`src/rtl/b2bcd_pkg.sv`:
```
// b2bcd_pkg: shared FSM states, seven-segment codes and digit-count check for b2bcd_seg_conv
package b2bcd_pkg;
  typedef enum logic [1:0] {IDLE, CONV, DONE} state_t;
  localparam logic [6:0] SEG_0     = 7'b1111110;
  localparam logic [6:0] SEG_1     = 7'b0110000;
  localparam logic [6:0] SEG_2     = 7'b1101101;
  localparam logic [6:0] SEG_3     = 7'b1111001;
  localparam logic [6:0] SEG_4     = 7'b0110011;
  localparam logic [6:0] SEG_5     = 7'b1011011;
  localparam logic [6:0] SEG_6     = 7'b1011111;
  localparam logic [6:0] SEG_7     = 7'b1110000;
  localparam logic [6:0] SEG_8     = 7'b1111111;
  localparam logic [6:0] SEG_9     = 7'b1111011;
  localparam logic [6:0] SEG_BLANK = 7'b0000000;
  // decimal digits needed for the largest bin_w-bit value, i.e. ceil(bin_w*log10(2))
  function automatic int min_digits(input int bin_w);
    longint unsigned v;
    int d;
    v = (64'd1 << bin_w) - 64'd1;
    d = 0;
    while (v != 64'd0) begin
      d++;
      v = v / 64'd10;
    end
    return d;
  endfunction
endpackage

```
`src/rtl/b2bcd_seg_conv_if.sv`:
```
// b2bcd_seg_conv_if: operand and result valid/ready channels of the BCD/seven-segment converter
interface b2bcd_seg_conv_if #(
  parameter int BIN_W  = 16,
  parameter int DIGITS = 5
);
  logic                  in_valid;
  logic                  in_ready;
  logic [BIN_W-1:0]      in_data;
  logic                  out_valid;
  logic                  out_ready;
  logic [4*DIGITS-1:0]   out_bcd;
  logic [7*DIGITS-1:0]   out_seg;
  logic                  busy;
  modport slave (
    input  in_valid, in_data, out_ready,
    output in_ready, out_valid, out_bcd, out_seg, busy
  );
  modport master (
    output in_valid, in_data, out_ready,
    input  in_ready, out_valid, out_bcd, out_seg, busy
  );
endinterface

```
`src/rtl/seg7_enc.sv`:
```
// seg7_enc: one BCD nibble to an active-high abcdefg seven-segment code, blank for non-decimal values
module seg7_enc
  import b2bcd_pkg::*;
(
  input  logic [3:0] i_bcd,
  output logic [6:0] o_seg
);
  // lookup of the ten decimal glyphs
  always_comb
    o_seg = i_bcd == 4'd0 ? SEG_0 :
            i_bcd == 4'd1 ? SEG_1 :
            i_bcd == 4'd2 ? SEG_2 :
            i_bcd == 4'd3 ? SEG_3 :
            i_bcd == 4'd4 ? SEG_4 :
            i_bcd == 4'd5 ? SEG_5 :
            i_bcd == 4'd6 ? SEG_6 :
            i_bcd == 4'd7 ? SEG_7 :
            i_bcd == 4'd8 ? SEG_8 :
            i_bcd == 4'd9 ? SEG_9 : SEG_BLANK;
endmodule

```
`src/rtl/b2bcd_seg_conv.sv`:
```
// b2bcd_seg_conv: sequential double-dabble binary-to-BCD with seven-segment outputs; define LZ_BLANK_EN to blank leading zeros
module b2bcd_seg_conv
  import b2bcd_pkg::*;
#(
  parameter int BIN_W  = 16,
  parameter int DIGITS = 5
) (
  input logic clk,
  input logic rst_n,
  b2bcd_seg_conv_if.slave bus
);
  localparam int SW = 4*DIGITS + BIN_W;
  localparam int CW = $clog2(BIN_W);
  if (DIGITS < min_digits(BIN_W)) begin : g_chk
    $error("DIGITS too small to hold every BIN_W-bit value");
  end
  state_t              r_state, w_state_nxt;
  logic [SW-1:0]       r_shreg, w_adj, w_shift;
  logic [CW-1:0]       r_cnt;
  logic [4*DIGITS-1:0] r_bcd, w_bcd;
  logic [7*DIGITS-1:0] r_seg, w_seg_raw, w_seg;
  logic [DIGITS-1:0]   w_blank;
  logic                w_load, w_done, w_last, w_in_ready;
  assign w_last        = r_cnt == CW'(BIN_W-1);
  assign w_bcd         = w_shift[SW-1 -: 4*DIGITS];
  assign bus.in_ready  = w_in_ready;
  assign bus.out_valid = r_state == DONE;
  assign bus.busy      = r_state == CONV;
  assign bus.out_bcd   = r_bcd;
  assign bus.out_seg   = r_seg;
  // one double-dabble step: +3 on every nibble >= 5, then shift the whole register left
  always_comb begin
    w_adj = r_shreg;
    for (int k = 0; k < DIGITS; k++)
      if (r_shreg[BIN_W+4*k +: 4] >= 4'd5) w_adj[BIN_W+4*k +: 4] = r_shreg[BIN_W+4*k +: 4] + 4'd3;
    w_shift = w_adj << 1;
  end
  for (genvar i = 0; i < DIGITS; i++) begin : g_enc
    seg7_enc u_enc (.i_bcd(w_bcd[4*i +: 4]), .o_seg(w_seg_raw[7*i +: 7]));
  end
`ifdef LZ_BLANK_EN
  // a digit is blanked when it and every digit above it are zero; digit 0 always shows
  always_comb begin
    logic z;
    z = 1'b1;
    w_blank = '0;
    for (int k = DIGITS-1; k > 0; k--) begin
      z = z & (w_bcd[4*k +: 4] == 4'd0);
      w_blank[k] = z;
    end
  end
`else
  assign w_blank = '0;
`endif
  // apply the blanking mask to the raw glyphs
  always_comb begin
    w_seg = w_seg_raw;
    for (int k = 0; k < DIGITS; k++) w_seg[7*k +: 7] = w_blank[k] ? SEG_BLANK : w_seg_raw[7*k +: 7];
  end
  // next state and handshake decode; DONE can hand straight over to CONV when a new operand waits
  always_comb begin
    w_in_ready  = r_state == IDLE || (r_state == DONE && bus.out_ready);
    w_load      = w_in_ready && bus.in_valid;
    w_done      = r_state == CONV && w_last;
    w_state_nxt = r_state;
    if (w_load) w_state_nxt = CONV;
    else if (w_done) w_state_nxt = DONE;
    else if (r_state == DONE && bus.out_ready) w_state_nxt = IDLE;
  end
  // state, shift register, step counter and held result
  always_ff @(posedge clk or negedge rst_n)
    if (!rst_n) begin
      r_state <= IDLE;
      r_shreg <= '0;
      r_cnt   <= '0;
      r_bcd   <= '0;
      r_seg   <= '0;
    end else begin
      r_state <= w_state_nxt;
      if (w_load) begin
        r_shreg <= {{(4*DIGITS){1'b0}}, bus.in_data};
        r_cnt   <= '0;
      end else if (r_state == CONV) begin
        r_shreg <= w_shift;
        r_cnt   <= r_cnt + 1'b1;
      end
      if (w_done) begin
        r_bcd <= w_bcd;
        r_seg <= w_seg;
      end
    end
endmodule
```
`src/flat_wrapper.sv`:
```
// flat-port wrapper written by rule: the top's interface ports become plain ports
module b2bcd_seg_conv_flat import b2bcd_pkg::*;
#(
  parameter int BIN_W  = 16,
  parameter int DIGITS = 5
)
  (clk, rst_n, bus_in_valid, bus_in_data, bus_out_ready, bus_in_ready, bus_out_valid, bus_out_bcd, bus_out_seg, bus_busy);
  b2bcd_seg_conv_if #(.BIN_W(BIN_W), .DIGITS(DIGITS)) bus_i ();
  input logic clk;
  input logic rst_n;
  input wire logic [$bits(bus_i.in_valid)-1:0] bus_in_valid;
  input wire logic [$bits(bus_i.in_data)-1:0] bus_in_data;
  input wire logic [$bits(bus_i.out_ready)-1:0] bus_out_ready;
  output wire logic [$bits(bus_i.in_ready)-1:0] bus_in_ready;
  output wire logic [$bits(bus_i.out_valid)-1:0] bus_out_valid;
  output wire logic [$bits(bus_i.out_bcd)-1:0] bus_out_bcd;
  output wire logic [$bits(bus_i.out_seg)-1:0] bus_out_seg;
  output wire logic [$bits(bus_i.busy)-1:0] bus_busy;
  assign bus_i.in_valid = bus_in_valid;
  assign bus_i.in_data = bus_in_data;
  assign bus_i.out_ready = bus_out_ready;
  assign bus_in_ready = bus_i.in_ready;
  assign bus_out_valid = bus_i.out_valid;
  assign bus_out_bcd = bus_i.out_bcd;
  assign bus_out_seg = bus_i.out_seg;
  assign bus_busy = bus_i.busy;
  b2bcd_seg_conv #(.BIN_W(BIN_W), .DIGITS(DIGITS)) u_core (.clk(clk), .rst_n(rst_n), .bus(bus_i));
endmodule
```
`config.mk`:
```
export PLATFORM = ihp-sg13g2
export DESIGN_NAME = b2bcd_seg_conv_flat
export DESIGN_NICKNAME = d
export VERILOG_FILES = /design/src/rtl/b2bcd_pkg.sv /design/src/rtl/b2bcd_seg_conv_if.sv /design/src/rtl/seg7_enc.sv /design/src/rtl/b2bcd_seg_conv.sv /design/src/flat_wrapper.sv
export SDC_FILE = /design/constraint.sdc
export NUM_CORES = 1
export LEC_CHECK = 0
export ABC_AREA = 1
export BUFFER_PORTS_ARGS = -buffer_cell sg13g2_buf_1
export CAP_MARGIN = 20
export CORE_MARGIN = 22
export CORE_UTILIZATION = 45
export CTS_CLUSTER_SIZE = 5
export DETAILED_ROUTE_END_ITERATION = 8
export PLACE_DENSITY_LB_ADDON = 0.15
export SKIP_CTS_REPAIR_TIMING = 1
export SKIP_LAST_GASP = 1
export SYNTH_ARGS = -nofsm -noshare
export SYNTH_HDL_FRONTEND = slang
export SYNTH_SLANG_ARGS = --single-unit
```
`constraint.sdc`:
```
create_clock -name clk -period 3.3 [get_ports clk]
set_input_delay 0.165 -clock clk [delete_from_list [all_inputs] [get_ports clk]]
set_output_delay 0.165 -clock clk [all_outputs]
set_load 0.02 [all_outputs]
```
---- Word-level counts from Yosys, hierarchy flattened ----
Cells that the tools add are included.
word-level totals
  register bits after elaboration ......... 97
  bits of input ports ..................... 20
  output and inout port bits .............. 58
cells by class
  add/sub/neg operators ................... 6
  magnitude comparators ................... 5
  eq/ne operators ......................... 48
  mux-type cells .......................... 62
  reduce and logical (&&, ||, !) cells .... 12
operators with widths
  operator               count
  $mux W7                50
  $eq A4 B3 Y1 const B   20
  $mux W36               2
  $eq A4 B4 Y1 const B   11
  $eq A4 B2 Y1 const B   10
  $mux W4                6
  $eq A4 B1 Y1 const B   5
  $ge A4 B3 Y1 const B   5
  $logic_not A4 Y1       5
  $add A4 B2 Y4 const B  4
  $mux W2                3
  $add A4 B1 Y4 const B  1
  $add A3 B2 Y3 const B  1
  $logic_and A1 B1 Y1    3
  $mux W3                1
  $reduce_bool A3 Y1     1
  $eq A2 B1 Y1 const B   1
  $eq A2 B2 Y1 const B   1
  $logic_not A2 Y1       1
  $reduce_bool A2 Y1     1
  $logic_or A1 B1 Y1     1

---- Depth between registers and ports, before layout ----
Gate-level depths: netlist of run 1.
  word-level depth ........................ 13
  mapped depth ............................ 13
  gate-level depth less buffers ........... 12

---- Hierarchy ----
A second synthesis of run 1 with hierarchy kept.
unflattened totals
  cell total of the unflattened synthesis .. 497
  area, all modules ....................... 8,670.5 sq um
modules (own cells, without submodules)
  module          times used  cells each  area an instance (sq um)
  b2bcd_seg_conv  1           382         7,563.7
  seg7_enc        5           23          221.4

---- Worst setup path after synthesis of run 1 ----
OpenSTA, ideal clock, no wires.
  path kind ............................... reg2reg
  start point ............................. reg u_core.r_state[0]
  end point ............................... reg u_core.r_seg[9], in the netlist u_core.bus.out_seg[9]
  library setup time ...................... 0.122 ns
  data arrival time ....................... 1.001 ns
  required time ........................... 3.178 ns
  setup slack ............................. 2.176 ns
  stages on the path, launching flop included .. 12
  clock period less this slack ............ 1.124 ns
  cells stage by stage .................... dfrbpq_1 > inv_2 > nor2_2 > buf_8 > nand2_2 > nor2b_2 > nand3_1 > buf_4 > inv_2 > buf_8 > buf_8 > mux2_1
between the ends
  longest elaborated chain between the ends .. 2
ends and longest elaborated chain
  item                    RTL line              RTL
  from (decl)             b2bcd_seg_conv.sv:17  state_t r_state, w_state_nxt;
  from (signal assigned)  b2bcd_seg_conv.sv:79  r_state <= w_state_nxt;
  $eq A2 B1 Y1            b2bcd_seg_conv.sv:64  w_done = r_state == CONV && w_last;
  $logic_and A1 B1 Y1     b2bcd_seg_conv.sv:64
  to (signal assigned)    b2bcd_seg_conv.sv:89  r_seg <= w_seg;
  to (decl)               b2bcd_seg_conv.sv:21  logic [7*DIGITS-1:0] r_seg, w_seg_raw, w_seg;
No other way between the ends.
A chain may end at the register's enable or synchronous reset.

---- Worst setup path in the final report of run 1 ----
  start point ............................. reg u_core.r_state[0]
  end point ............................... reg u_core.r_seg[23], in the netlist u_core.bus.out_seg[23]
Same word-level chain as after synthesis.

==> results.ini, run 1 <==
[route]
vias=4175
drc_errors=0
vias_per_cell=5.880
drt_iter0_drc=143
wl_per_cell_um=22.84
wl_metal2_um=8427
wl_metal4_um=260
routed-wl-metal3_um=7530
dr.pass1.iters=4
ant_nets=0
finalWirelength_um=16220

[power]
power.switching_uw=391.6
p_leak_nw=603.7
clockPowerShare=0.412
p_comb_frac=0.013
vdd_drop_max_mv=5.495
power.density_mw_per_mm2=261.1
p_int_mw=2.290
netSwitchingFraction=0.1460
power.share.sequential=0.575

[sta]
hold_viol=0
slew_headroom=0.8829
period_share=0.5540
fin_crit_ns=1.828
fin_worst_skew_ns=0.005445
fin_ws_ns=1.472
worst_slew_pin_slew_ns=0.2937
tns_ns=0
fanout_violations=1
finalMaxSlewViolations=0
rsz0062_at_grt=no
finalSetupViolCount=0
fmax_mhz=547.0

[job]
maxCapViolCount=0

[yosys]
synth-seq-cells=97
ys_seq_area_frac=0.5352
syn_area_per_cell_um2=15.20
post-synth-top-area-cell=dfrbpq_1
yosysWarnings=1
synth_fp_nets=604
synth_area_mm2=0.008880
synth.distinct_cells=29
synthesis.instances=584
ys_top_cells_by_area=dfrbpq_1, nand2_1, o21ai_1
ys.flop_type=dfrbpq_1
synth_top_cell_area_share=0.5352

[clock_network]
cts_tree=built
cts_buffer_depth=2
cts_buffers=17
clockRootBuffer=buf_8
htreeDepth=4
path_clk_slew_ns=0.03
clock_latency_ns=0.30
clock-sinks=97

[critical_path]
path_cells=inv_2, nor2_2, nand2_2, nor2b_2, nand3_1, inv_2, buf_1, buf_1, buf_1, buf_1, nand3_1, nand2_1
crit_type=flop to flop
cp_max_fo=7
end_kind=flop
cp.arrival_ns=2.01
cpMostUsedCell=buf_1
critPathLaunchType=flop
cp_slowest_cell=nand3_1
required_ns=3.48
max_stage_delay_ns=0.25

[placed_design]
preCtsSetupSlack_ns=1.475
routabilityCongestion=0.5186
hpwl_um=12740
port_buffers=77
placed_cells=678
dpl_cell_area_mm2=0.009440

[grt]
overflow=0
antenna_found_initial=0
grt_max_degree=17
grt_pass1_vias=4361
grt_use_total=0.06709
grt_first_pass_wirelength_um=26660

[cells_and_area]
drive_gt1_frac=0.09014
fin_nets=717
syn_to_final_growth_pct=15.67
final_area_mm2=0.01027
n_antenna_cell=0
final-seq-area_mm2=0.004752
final_cells=710
multi_input_area_mm2=0.003417
fillers=1105

[floorplan]
die_y_um=184.5
core_mm2=0.01907
nWellTaps=0
ios=78
initial_core_util=0.4656
rows=36
die_area_mm2=0.03403
die_w_um=184.5

[run_status]
status=finished with violations
violations=fanout limit

[min_path]
hold_path_class=input pin to flop

==> power by group through the flow <==
| stage | combinational [mW] | sequential [mW] | clock, mW |
|---|---|---|---|
| 4_1_cts | 0.0346 | 1.54 | 1.12 |
| 3_5_place_dp | 0.0343 | 1.56 | 0 |
| 2_1_floorplan | 0.00867 | 1.56 | 0 |
| 6_report | 0.0339 | 1.54 | 1.11 |
| 3_3_place_gp | 0.0336 | 1.56 | 0 |
| 5_1_grt | 0.0381 | 1.54 | 1.17 |
==> worst max-delay path, delay by kind of cell (launching register included) <==
family,cells,cell delay (ns)
buffers and inverters,6,0.77
AND/OR/NAND/NOR,6,0.71
flip-flops,1,0.22
==> cell usage in the layout (no fill, tap or decap), types with 5 or more instances in the layout <==
master,count
inv_1,82
a21oi_1,23
o21ai_1,66
a22oi_1,23
inv_2,6
nor2b_1,6
nor2_1,55
xnor2_1,5
buf_16,16
nand3_1,25
dfrbpq_1,97
nor2_2,11
nand2b_1,5
nand2_1,117
nand2_2,23
nor3_1,13
buf_1,119
==> kinds of logic (layout without fill, tap and decap cells) <==
family,Yosys count,count (layout),synth area share
and+or+nand+nor,263,263,0.2430
AOI/OAI and AO/OA,120,120,0.1315
buffers and inverters,98,224,0.08011
DFF,97,97,0.5352
xor gates and xnor gates,5,5,0.008174
muxes,1,1,0.002044
==> metal layers <==
| metal | GRT usage | part of all wire | vias up |
|---|---|---|---|
| Metal1 | - | - | 2206 |
| Metal2 | 0.1648 | 0.52 | 1922 |
| Metal3 | 0.1084 | 0.46 | 47 |
| Metal4 | 0.001729 | 0.016 | 0 |
| Metal5 | 0 | 0 | - |
==> synthesized netlist by cell type, types with 2 or more instances <==
master and instances:
buf_2 8, o21ai_1 66, nor3_1 13, nor2_1 55, buf_1 6, buf_4 8
xnor2_1 5, nand2b_1 5, and2_1 2, inv_2 6, nor2b_2 2, nand2_1 117
a21o_1 3, a21oi_1 23, inv_1 67, a21oi_2 4, buf_8 3, a22oi_1 23
nor2_2 11, dfrbpq_1 97, nand3_1 25, nand2_2 23, nor2b_1 6
==> stage by stage <==
step	hold WS [ns]	utilization	power [mW]
2_1_floorplan	0.2620	-	1.565
3_3_place_gp	0.2792	0.4950	1.590
3_5_place_dp	0.2810	0.4950	1.591
4_1_cts	0.02205	0.5385	2.700
5_1_grt	0.03574	0.5385	2.748
6_report	0.04363	0.5385	2.682
==> state kept, by name (all words and copies together), names as in the netlist <==
register	count
u_core.r_shreg	36
u_core.r_state	2
u_core.r_cnt	4
u_core.bus.out_bcd	20
u_core.bus.out_seg	35
==> worst paths after layout <==
path / startpoint / to / slack [ns] / cells after the start
worst max-delay path: u_core.r_state[0]$_DFFE_PN0P_ / u_core.bus.out_seg[23]$_DFFE_PN0P_ / 1.47 / 12
worst min-delay path: bus_in_data[0] / u_core.r_shreg[0]$_DFFE_PN0P_ / 0.04 / 3
worst max register to register: u_core.r_state[0]$_DFFE_PN0P_ / u_core.bus.out_seg[23]$_DFFE_PN0P_ / 1.47 / 12
worst min register to register: u_core.bus.out_bcd[12]$_DFFE_PN0P_ / u_core.bus.out_bcd[12]$_DFFE_PN0P_ / 0.29 / 2
max in group asynchronous: rst_n / u_core.bus.out_seg[16]$_DFFE_PN0P_ / 2.17 / 5
min in group asynchronous: rst_n / u_core.r_shreg[7]$_DFFE_PN0P_ / 0.14 / 1
==> area by class of cell <==
| class | instances | area share |
|---|---|---|
| repair buffers | 119 | 0.08408 |
| clock inverters | 15 | 0.007949 |
| clock buffers | 17 | 0.07296 |
| multi-input cells | 389 | 0.3326 |
| inverters | 73 | 0.03975 |
| flip-flops and latches | 97 | 0.4626 |
No activity file was read; power rests on OpenSTA's default activity.
==> run 2: changes to the inputs <==
- clock period: 3.3 -> 1.5 ns (I/O delays scaled with it)
==> run 2 against run 1 <==
- the run ends with hold timing, fanout limit unresolved
- sequential power up 120%
- utilization up 1.6 points
- critical path depth down 2
- via count up 0.86%
- design area up 3.0%
==> results.ini, run 2 (synthesized netlist as in run 1, its figures left out) <==
[sta]
fin_crit_ns=1.380  ; -0.4482 ns
period_share=0.9199  ; +0.3660
fmax_mhz=724.7  ; +32%
fanout_violations=1  ; unchanged
finalSetupViolCount=0  ; unchanged
finalMaxSlewViolations=0  ; unchanged
slew_headroom=0.8877  ; +0.004802
fin_worst_skew_ns=0.004691  ; -0.0007537 ns
worst_slew_pin_slew_ns=0.2816  ; -0.01204 ns
tns_ns=0  ; unchanged
hold_ws_ns=-0.009709  ; -0.05333 ns
rsz0062_at_grt=no
hold_viol=6  ; +6

[floorplan]
die_area_mm2=0.03403  ; unchanged
initial_core_util=0.4656  ; unchanged
die_w_um=184.5  ; unchanged
nWellTaps=0  ; unchanged
core_mm2=0.01907  ; unchanged
rows=36  ; unchanged
ios=78  ; unchanged
die_y_um=184.5  ; unchanged

[critical_path]
end_kind=flop
reg2reg_to=u_core.r_shreg[17]$_DFFE_PN0P_
cp.arrival_ns=1.53  ; -0.48 ns
path_cells=inv_1, nor2_1, nor2_1, nand2_1, inv_1, nor2_2, buf_1, buf_1, nand2_1, o21ai_1
cp_slowest_cell=buf_1
rrSetupSlack_ns=0.12  ; -1.35 ns
r2r.worst_path.cells=10  ; -2
r2r-start=u_core.r_state[1]$_DFFE_PN0P_
crit_type=flop to flop
cp_max_fo=8  ; +1
critPathLaunchType=flop
required_ns=1.65  ; -1.83 ns
max_stage_delay_ns=0.22  ; -0.03 ns

[clock_network]
clockRootBuffer=buf_8
path_clk_slew_ns=0.03  ; about the same
clock-sinks=97  ; unchanged
clock_latency_ns=0.29  ; about the same
cts_tree=built
cts_buffers=17  ; unchanged
cts_buffer_depth=2  ; unchanged
htreeDepth=4  ; unchanged

[route]
vias=4211  ; +0.86%
finalWirelength_um=16410  ; +1.2%
vias_per_cell=5.761  ; -2.0%
wl_per_cell_um=22.45  ; -1.7%
drc_errors=0  ; unchanged
ant_nets=0  ; unchanged
drt_iter0_drc=164  ; +15%
dr.pass1.iters=4  ; unchanged

[placed_design]
dpl_cell_area_mm2=0.009598  ; +1.7%
routabilityCongestion=0.5129  ; -1.1%
placed_cells=690  ; +1.8%
port_buffers=77  ; unchanged
hpwl_um=12870  ; +1.1%

[cells_and_area]
layout_commonest_cell=buf_1
final_cell_mix=buf_1, nand2_1, dfrbpq_1
fillers=1075  ; -2.7%
largest_register=u_core.r_shreg
final_cells=731  ; +3.0%
drive_gt1_frac=0.1026  ; +0.01246
fin_nets=738  ; +2.9%
largest_reg_flops=36  ; unchanged
syn_to_final_growth_pct=19.10
final-seq-area_mm2=0.004752  ; unchanged
final_area_mm2=0.01058  ; +3.0%
n_antenna_cell=0  ; unchanged
multi_input_area_mm2=0.003417  ; unchanged

[grt]
grt_use_total=0.06631  ; -0.0007845
grt_max_degree=17  ; unchanged
grt_pass1_vias=4339  ; -0.50%
antenna_found_initial=0  ; unchanged
overflow=0  ; unchanged
grt_first_pass_wirelength_um=26510  ; -0.57%

[power]
power.density_mw_per_mm2=558.5  ; +110%
p_leak_nw=592.1  ; -1.9%
vdd_drop_max_mv=9.236  ; +68%

[min_path]
hold_end=u_core.r_shreg[10]$_DFFE_PN0P_
hold_path_class=input pin to flop
hold_depth=3  ; unchanged
hold_path_startpoint=bus_in_data[10]

[run_status]
violations=hold timing, fanout limit
status=finished with violations

[job]
maxCapViolCount=0  ; unchanged

-- run 2: changes by cell type in the layout (fill, tap and decap cells not counted), sizes merged --
cell         change
dlygate4sd3      +8
buf             +13
-- run 2: worst max-delay path by stage --
stage | startpoint | endpoint | slack (ns) | cells after the start
after global routing | u_core.r_state[1]$_DFFE_PN0P_ | u_core.r_shreg[31]$_DFFE_PN0P_ | 0.003 | 10
after global placement | u_core.r_state[0]$_DFFE_PN0P_ | u_core.bus.out_bcd[13]$_DFFE_PN0P_ | 0.16 | 9
after detailed placement | u_core.r_state[0]$_DFFE_PN0P_ | u_core.bus.out_bcd[13]$_DFFE_PN0P_ | 0.10 | 9
final | u_core.r_state[1]$_DFFE_PN0P_ | u_core.r_shreg[17]$_DFFE_PN0P_ | 0.12 | 10
after floorplan | u_core.r_state[0]$_DFFE_PN0P_ | u_core.bus.out_seg[9]$_DFFE_PN0P_ | 0.38 | 11
after CTS | u_core.r_state[0]$_DFFE_PN0P_ | bus_busy | 0.08 | 6
-- run 2: metrics by stage --
| step | total power, mW | utilization | setup WS [ns] |
|---|---|---|---|
| 3_3_place_gp | 3.506 | 0.5032 | 0.1616 |
| 3_5_place_dp | 3.508 | 0.5032 | 0.1000 |
| 5_1_grt | 6.056 | 0.5545 | 0.002591 |
| 2_1_floorplan | 3.443 | - | 0.3765 |
| 6_report | 5.907 | 0.5545 | 0.1201 |
| 4_1_cts | 5.943 | 0.5468 | 0.08172 |
-- run 2: area by class of cell --
class	instances	share of cell area
clock inverter	15	0.007720
clock buffer	17	0.07085
inverter	73	0.03860
timing repair buffer	140	0.1105
sequential	97	0.4493
multi-input combinational	389	0.3230
-- run 2: report_power, final --
part | total, mW | switching [mW] | internal, mW
logic | 0.0947 | 0.0530 | 0.0416
clock network | 2.42 | 0.792 | 1.63
registers | 3.39 | 0.00659 | 3.39
total | 5.91 | 0.852 | 5.05
-- run 2: critical path: cells and delay by family (launching register included) --
family                 cells  cell delay [ns]
AOI/OAI and AO/OA          1             0.05
buffers and inverters      4             0.61
DFF                        1             0.20
and+or+nand+nor            5             0.38
-- run 2: metal layers --
metal | global-route usage | routed length (µm)
Metal2 | 0.1649 | 8804
Metal5 | 0 | 0
Metal4 | 0 | 207
Metal3 | 0.1068 | 7397
==> run 3: changes to the inputs <==
- CORE_UTILIZATION: 45 -> 41
==> run 3 against run 2 <==
- the run ends with fanout limit unresolved
- power increased by 0.16%
- non-clock buffer count increased by 10
- worst hold slack improved by 0.055 ns
- global-route usage decreased by 0.38 points
- final cell count increased by 1.4%
- sequential power about the same
- die area increased by 7.4%
- critical path depth decreased by 4
- wire length increased by 1.8%
- utilization decreased by 4.8 points
- clock-buffer cell count unchanged
==> results.ini, run 3 (synthesized netlist as in run 1, its figures left out) <==
[placed_design]
preCtsSetupSlack_ns=0.1131  ; +0.01305 ns
hpwl_um=12940  ; +0.47%
port_buffers=77  ; unchanged
routabilityCongestion=0.5251  ; +2.4%

[sta]
finalMaxSlewViolations=0  ; unchanged
finalSetupViolCount=0  ; unchanged
fin_ws_ns=0.1486  ; +0.02848 ns
fin_worst_skew_ns=0.01184  ; +0.007146 ns
tns_ns=0  ; unchanged
rsz0062_at_grt=no
hold_viol=0  ; -6
slew_headroom=0.9036  ; +0.01591
fmax_mhz=740.0  ; +2.1%
fanout_violations=1  ; unchanged
period_share=0.9010  ; -0.01899
fin_crit_ns=1.351  ; -0.02848 ns
worst_slew_pin_slew_ns=0.2418  ; -0.03988 ns

[critical_path]
cpMostUsedCell=buf_1
worst-path-buf-inv=5  ; +1
crit_type=flop to output port
cp_max_fo=8  ; unchanged
required_ns=1.42  ; -0.23 ns
cp.arrival_ns=1.28  ; -0.25 ns
max_stage_delay_ns=0.21  ; about the same
critPathLaunchType=flop
end_kind=output port
path_cells=inv_2, nor2_2, buf_1, buf_1, buf_2, buf_1
critPathTopFamily=buffers and inverters
cp_slowest_cell=dfrbpq_1

[cells_and_area]
fillers=1222  ; +14%
final_cell_mix=buf_1, nand2_1, dfrbpq_1
largest_reg_flops=36  ; unchanged
syn_to_final_growth_pct=20.39
n_antenna_cell=0  ; unchanged
largest_register=u_core.r_shreg
fin_nets=748  ; +1.4%
layout_commonest_cell=buf_1
drive_gt1_frac=0.09717  ; -0.005433

[power]
vdd_drop_max_mv=34.07  ; +270%
p_leak_nw=714.4  ; +21%
power_mw=5.917  ; +0.16%
p_comb_frac=0.018  ; +0.002
power.share.sequential=0.574  ; about the same
clockPowerShare=0.409  ; about the same
power.density_mw_per_mm2=553.5  ; -0.91%
netSwitchingFraction=0.1440  ; -0.0001757
p_int_mw=5.064  ; +0.18%
power.switching_uw=852.1  ; about the same

[grt]
antenna_found_initial=0  ; unchanged
grt_pass1_vias=4211  ; -2.9%
overflow=0  ; unchanged
grt_first_pass_wirelength_um=26320  ; -0.71%
grt_max_degree=17  ; unchanged
grt_use_total=0.06250  ; -0.003812

[route]
drc_errors=0  ; unchanged
vias=4141  ; -1.7%
wl_per_cell_um=22.54  ; +0.40%
ant_nets=0  ; unchanged
vias_per_cell=5.588  ; -3.0%
finalWirelength_um=16700  ; +1.8%
dr.pass1.iters=4  ; unchanged
drt_iter0_drc=149  ; -9.1%

[min_path]
hold_path_class=input pin to flop

[run_status]
violations=fanout limit
status=finished with violations

[floorplan]
nWellTaps=0  ; unchanged
die_w_um=191.2  ; +3.6%
ios=78  ; unchanged
core_mm2=0.02110  ; +11%
rows=38  ; +5.6%
die_y_um=191.2  ; +3.6%
initial_core_util=0.4209  ; -0.04468
die_area_mm2=0.03654  ; +7.4%

[clock_network]
cts_buffer_depth=2  ; unchanged
cts_tree=built
clockRootBuffer=buf_8
clock_latency_ns=0.30  ; about the same
clock-sinks=97  ; unchanged
cts_buffers=17  ; unchanged
path_clk_slew_ns=0.03  ; about the same
htreeDepth=4  ; unchanged

[job]
maxCapViolCount=0  ; unchanged

==> run 3: changes by cell type in the layout (fill, tap and decap cells not counted), sizes merged <==
cell / previous run / this run
buf: 149 / 150
dlygate4sd3: 8 / 17
==> run 3: path summary, 6_finish.rpt <==
check	to	cells past startpoint	slack [ns]	startpoint
worst max-delay path	bus_busy	6	0.15	u_core.r_state[0]$_DFFE_PN0P_
worst min-delay path	u_core.r_state[1]$_DFFE_PN0P_	4	0.05	bus_out_ready
worst max register to register	u_core.bus.out_bcd[7]$_DFFE_PN0P_	9	0.18	u_core.r_state[0]$_DFFE_PN0P_
worst min register to register	u_core.bus.out_bcd[11]$_DFFE_PN0P_	2	0.29	u_core.bus.out_bcd[11]$_DFFE_PN0P_
max in group asynchronous	u_core.bus.out_seg[3]$_DFFE_PN0P_	3	0.92	rst_n
min in group asynchronous	u_core.bus.out_bcd[17]$_DFFE_PN0P_	2	0.18	rst_n
==> run 3: through the flow <==
stage / utilization / cells / hold slack, ns / area [µm²]
CTS: 0.4934 / 724 / -0.07451 / 10410
global placement: 0.4540 / 692 / 0.2613 / 9578
finish: 0.5067 / 741 / 0.04560 / 10690
global route: 0.5067 / 741 / 0.04053 / 10690
floorplan: - / 584 / 0.1720 / 8880
detailed placement: 0.4540 / 692 / 0.2592 / 9578
==> run 3: routing by layer <==
layer / global-route usage / vias up / wire length, µm / part of all wire
Metal4: 0.0004912 / 0 / 185 / 0.011
Metal5: 0 / - / 0 / 0
Metal3: 0.1006 / 32 / 7481 / 0.45
Metal2: 0.1550 / 1837 / 9032 / 0.54
Metal1: - / 2272 / - / -
==> run 3: power groups by stage <==
stage               Combinational [mW]  Sequential [mW]  Clock [mW]
floorplan                       0.0190             3.42           0
global placement                0.0774             3.42           0
detailed placement              0.0787             3.42           0
CTS                             0.0795             3.39        2.48
global route                     0.115             3.39        2.58
finish                           0.105             3.39        2.42
==> run 3: worst register-to-register path, delay by kind of cell, from the launching register on <==
family	cells	stage delay [ns]
AND/OR/NAND/NOR	4	0.35
AO/OA/AOI/OAI	1	0.12
flip-flops	1	0.21
buffers and inverters	4	0.51
==> run 3: final cells by class <==
| class | count | area [µm²] | share of cell area |
|---|---|---|---|
| flip-flops and latches | 97 | 4752 | 0.4445 |
| multi-input cells | 389 | 3417 | 0.3196 |
| repair buffers | 150 | 1281 | 0.1198 |
| clock buffers | 17 | 749.3 | 0.07010 |
| inverters | 73 | 410.1 | 0.03836 |
| clock inverters | 15 | 81.65 | 0.007638 |
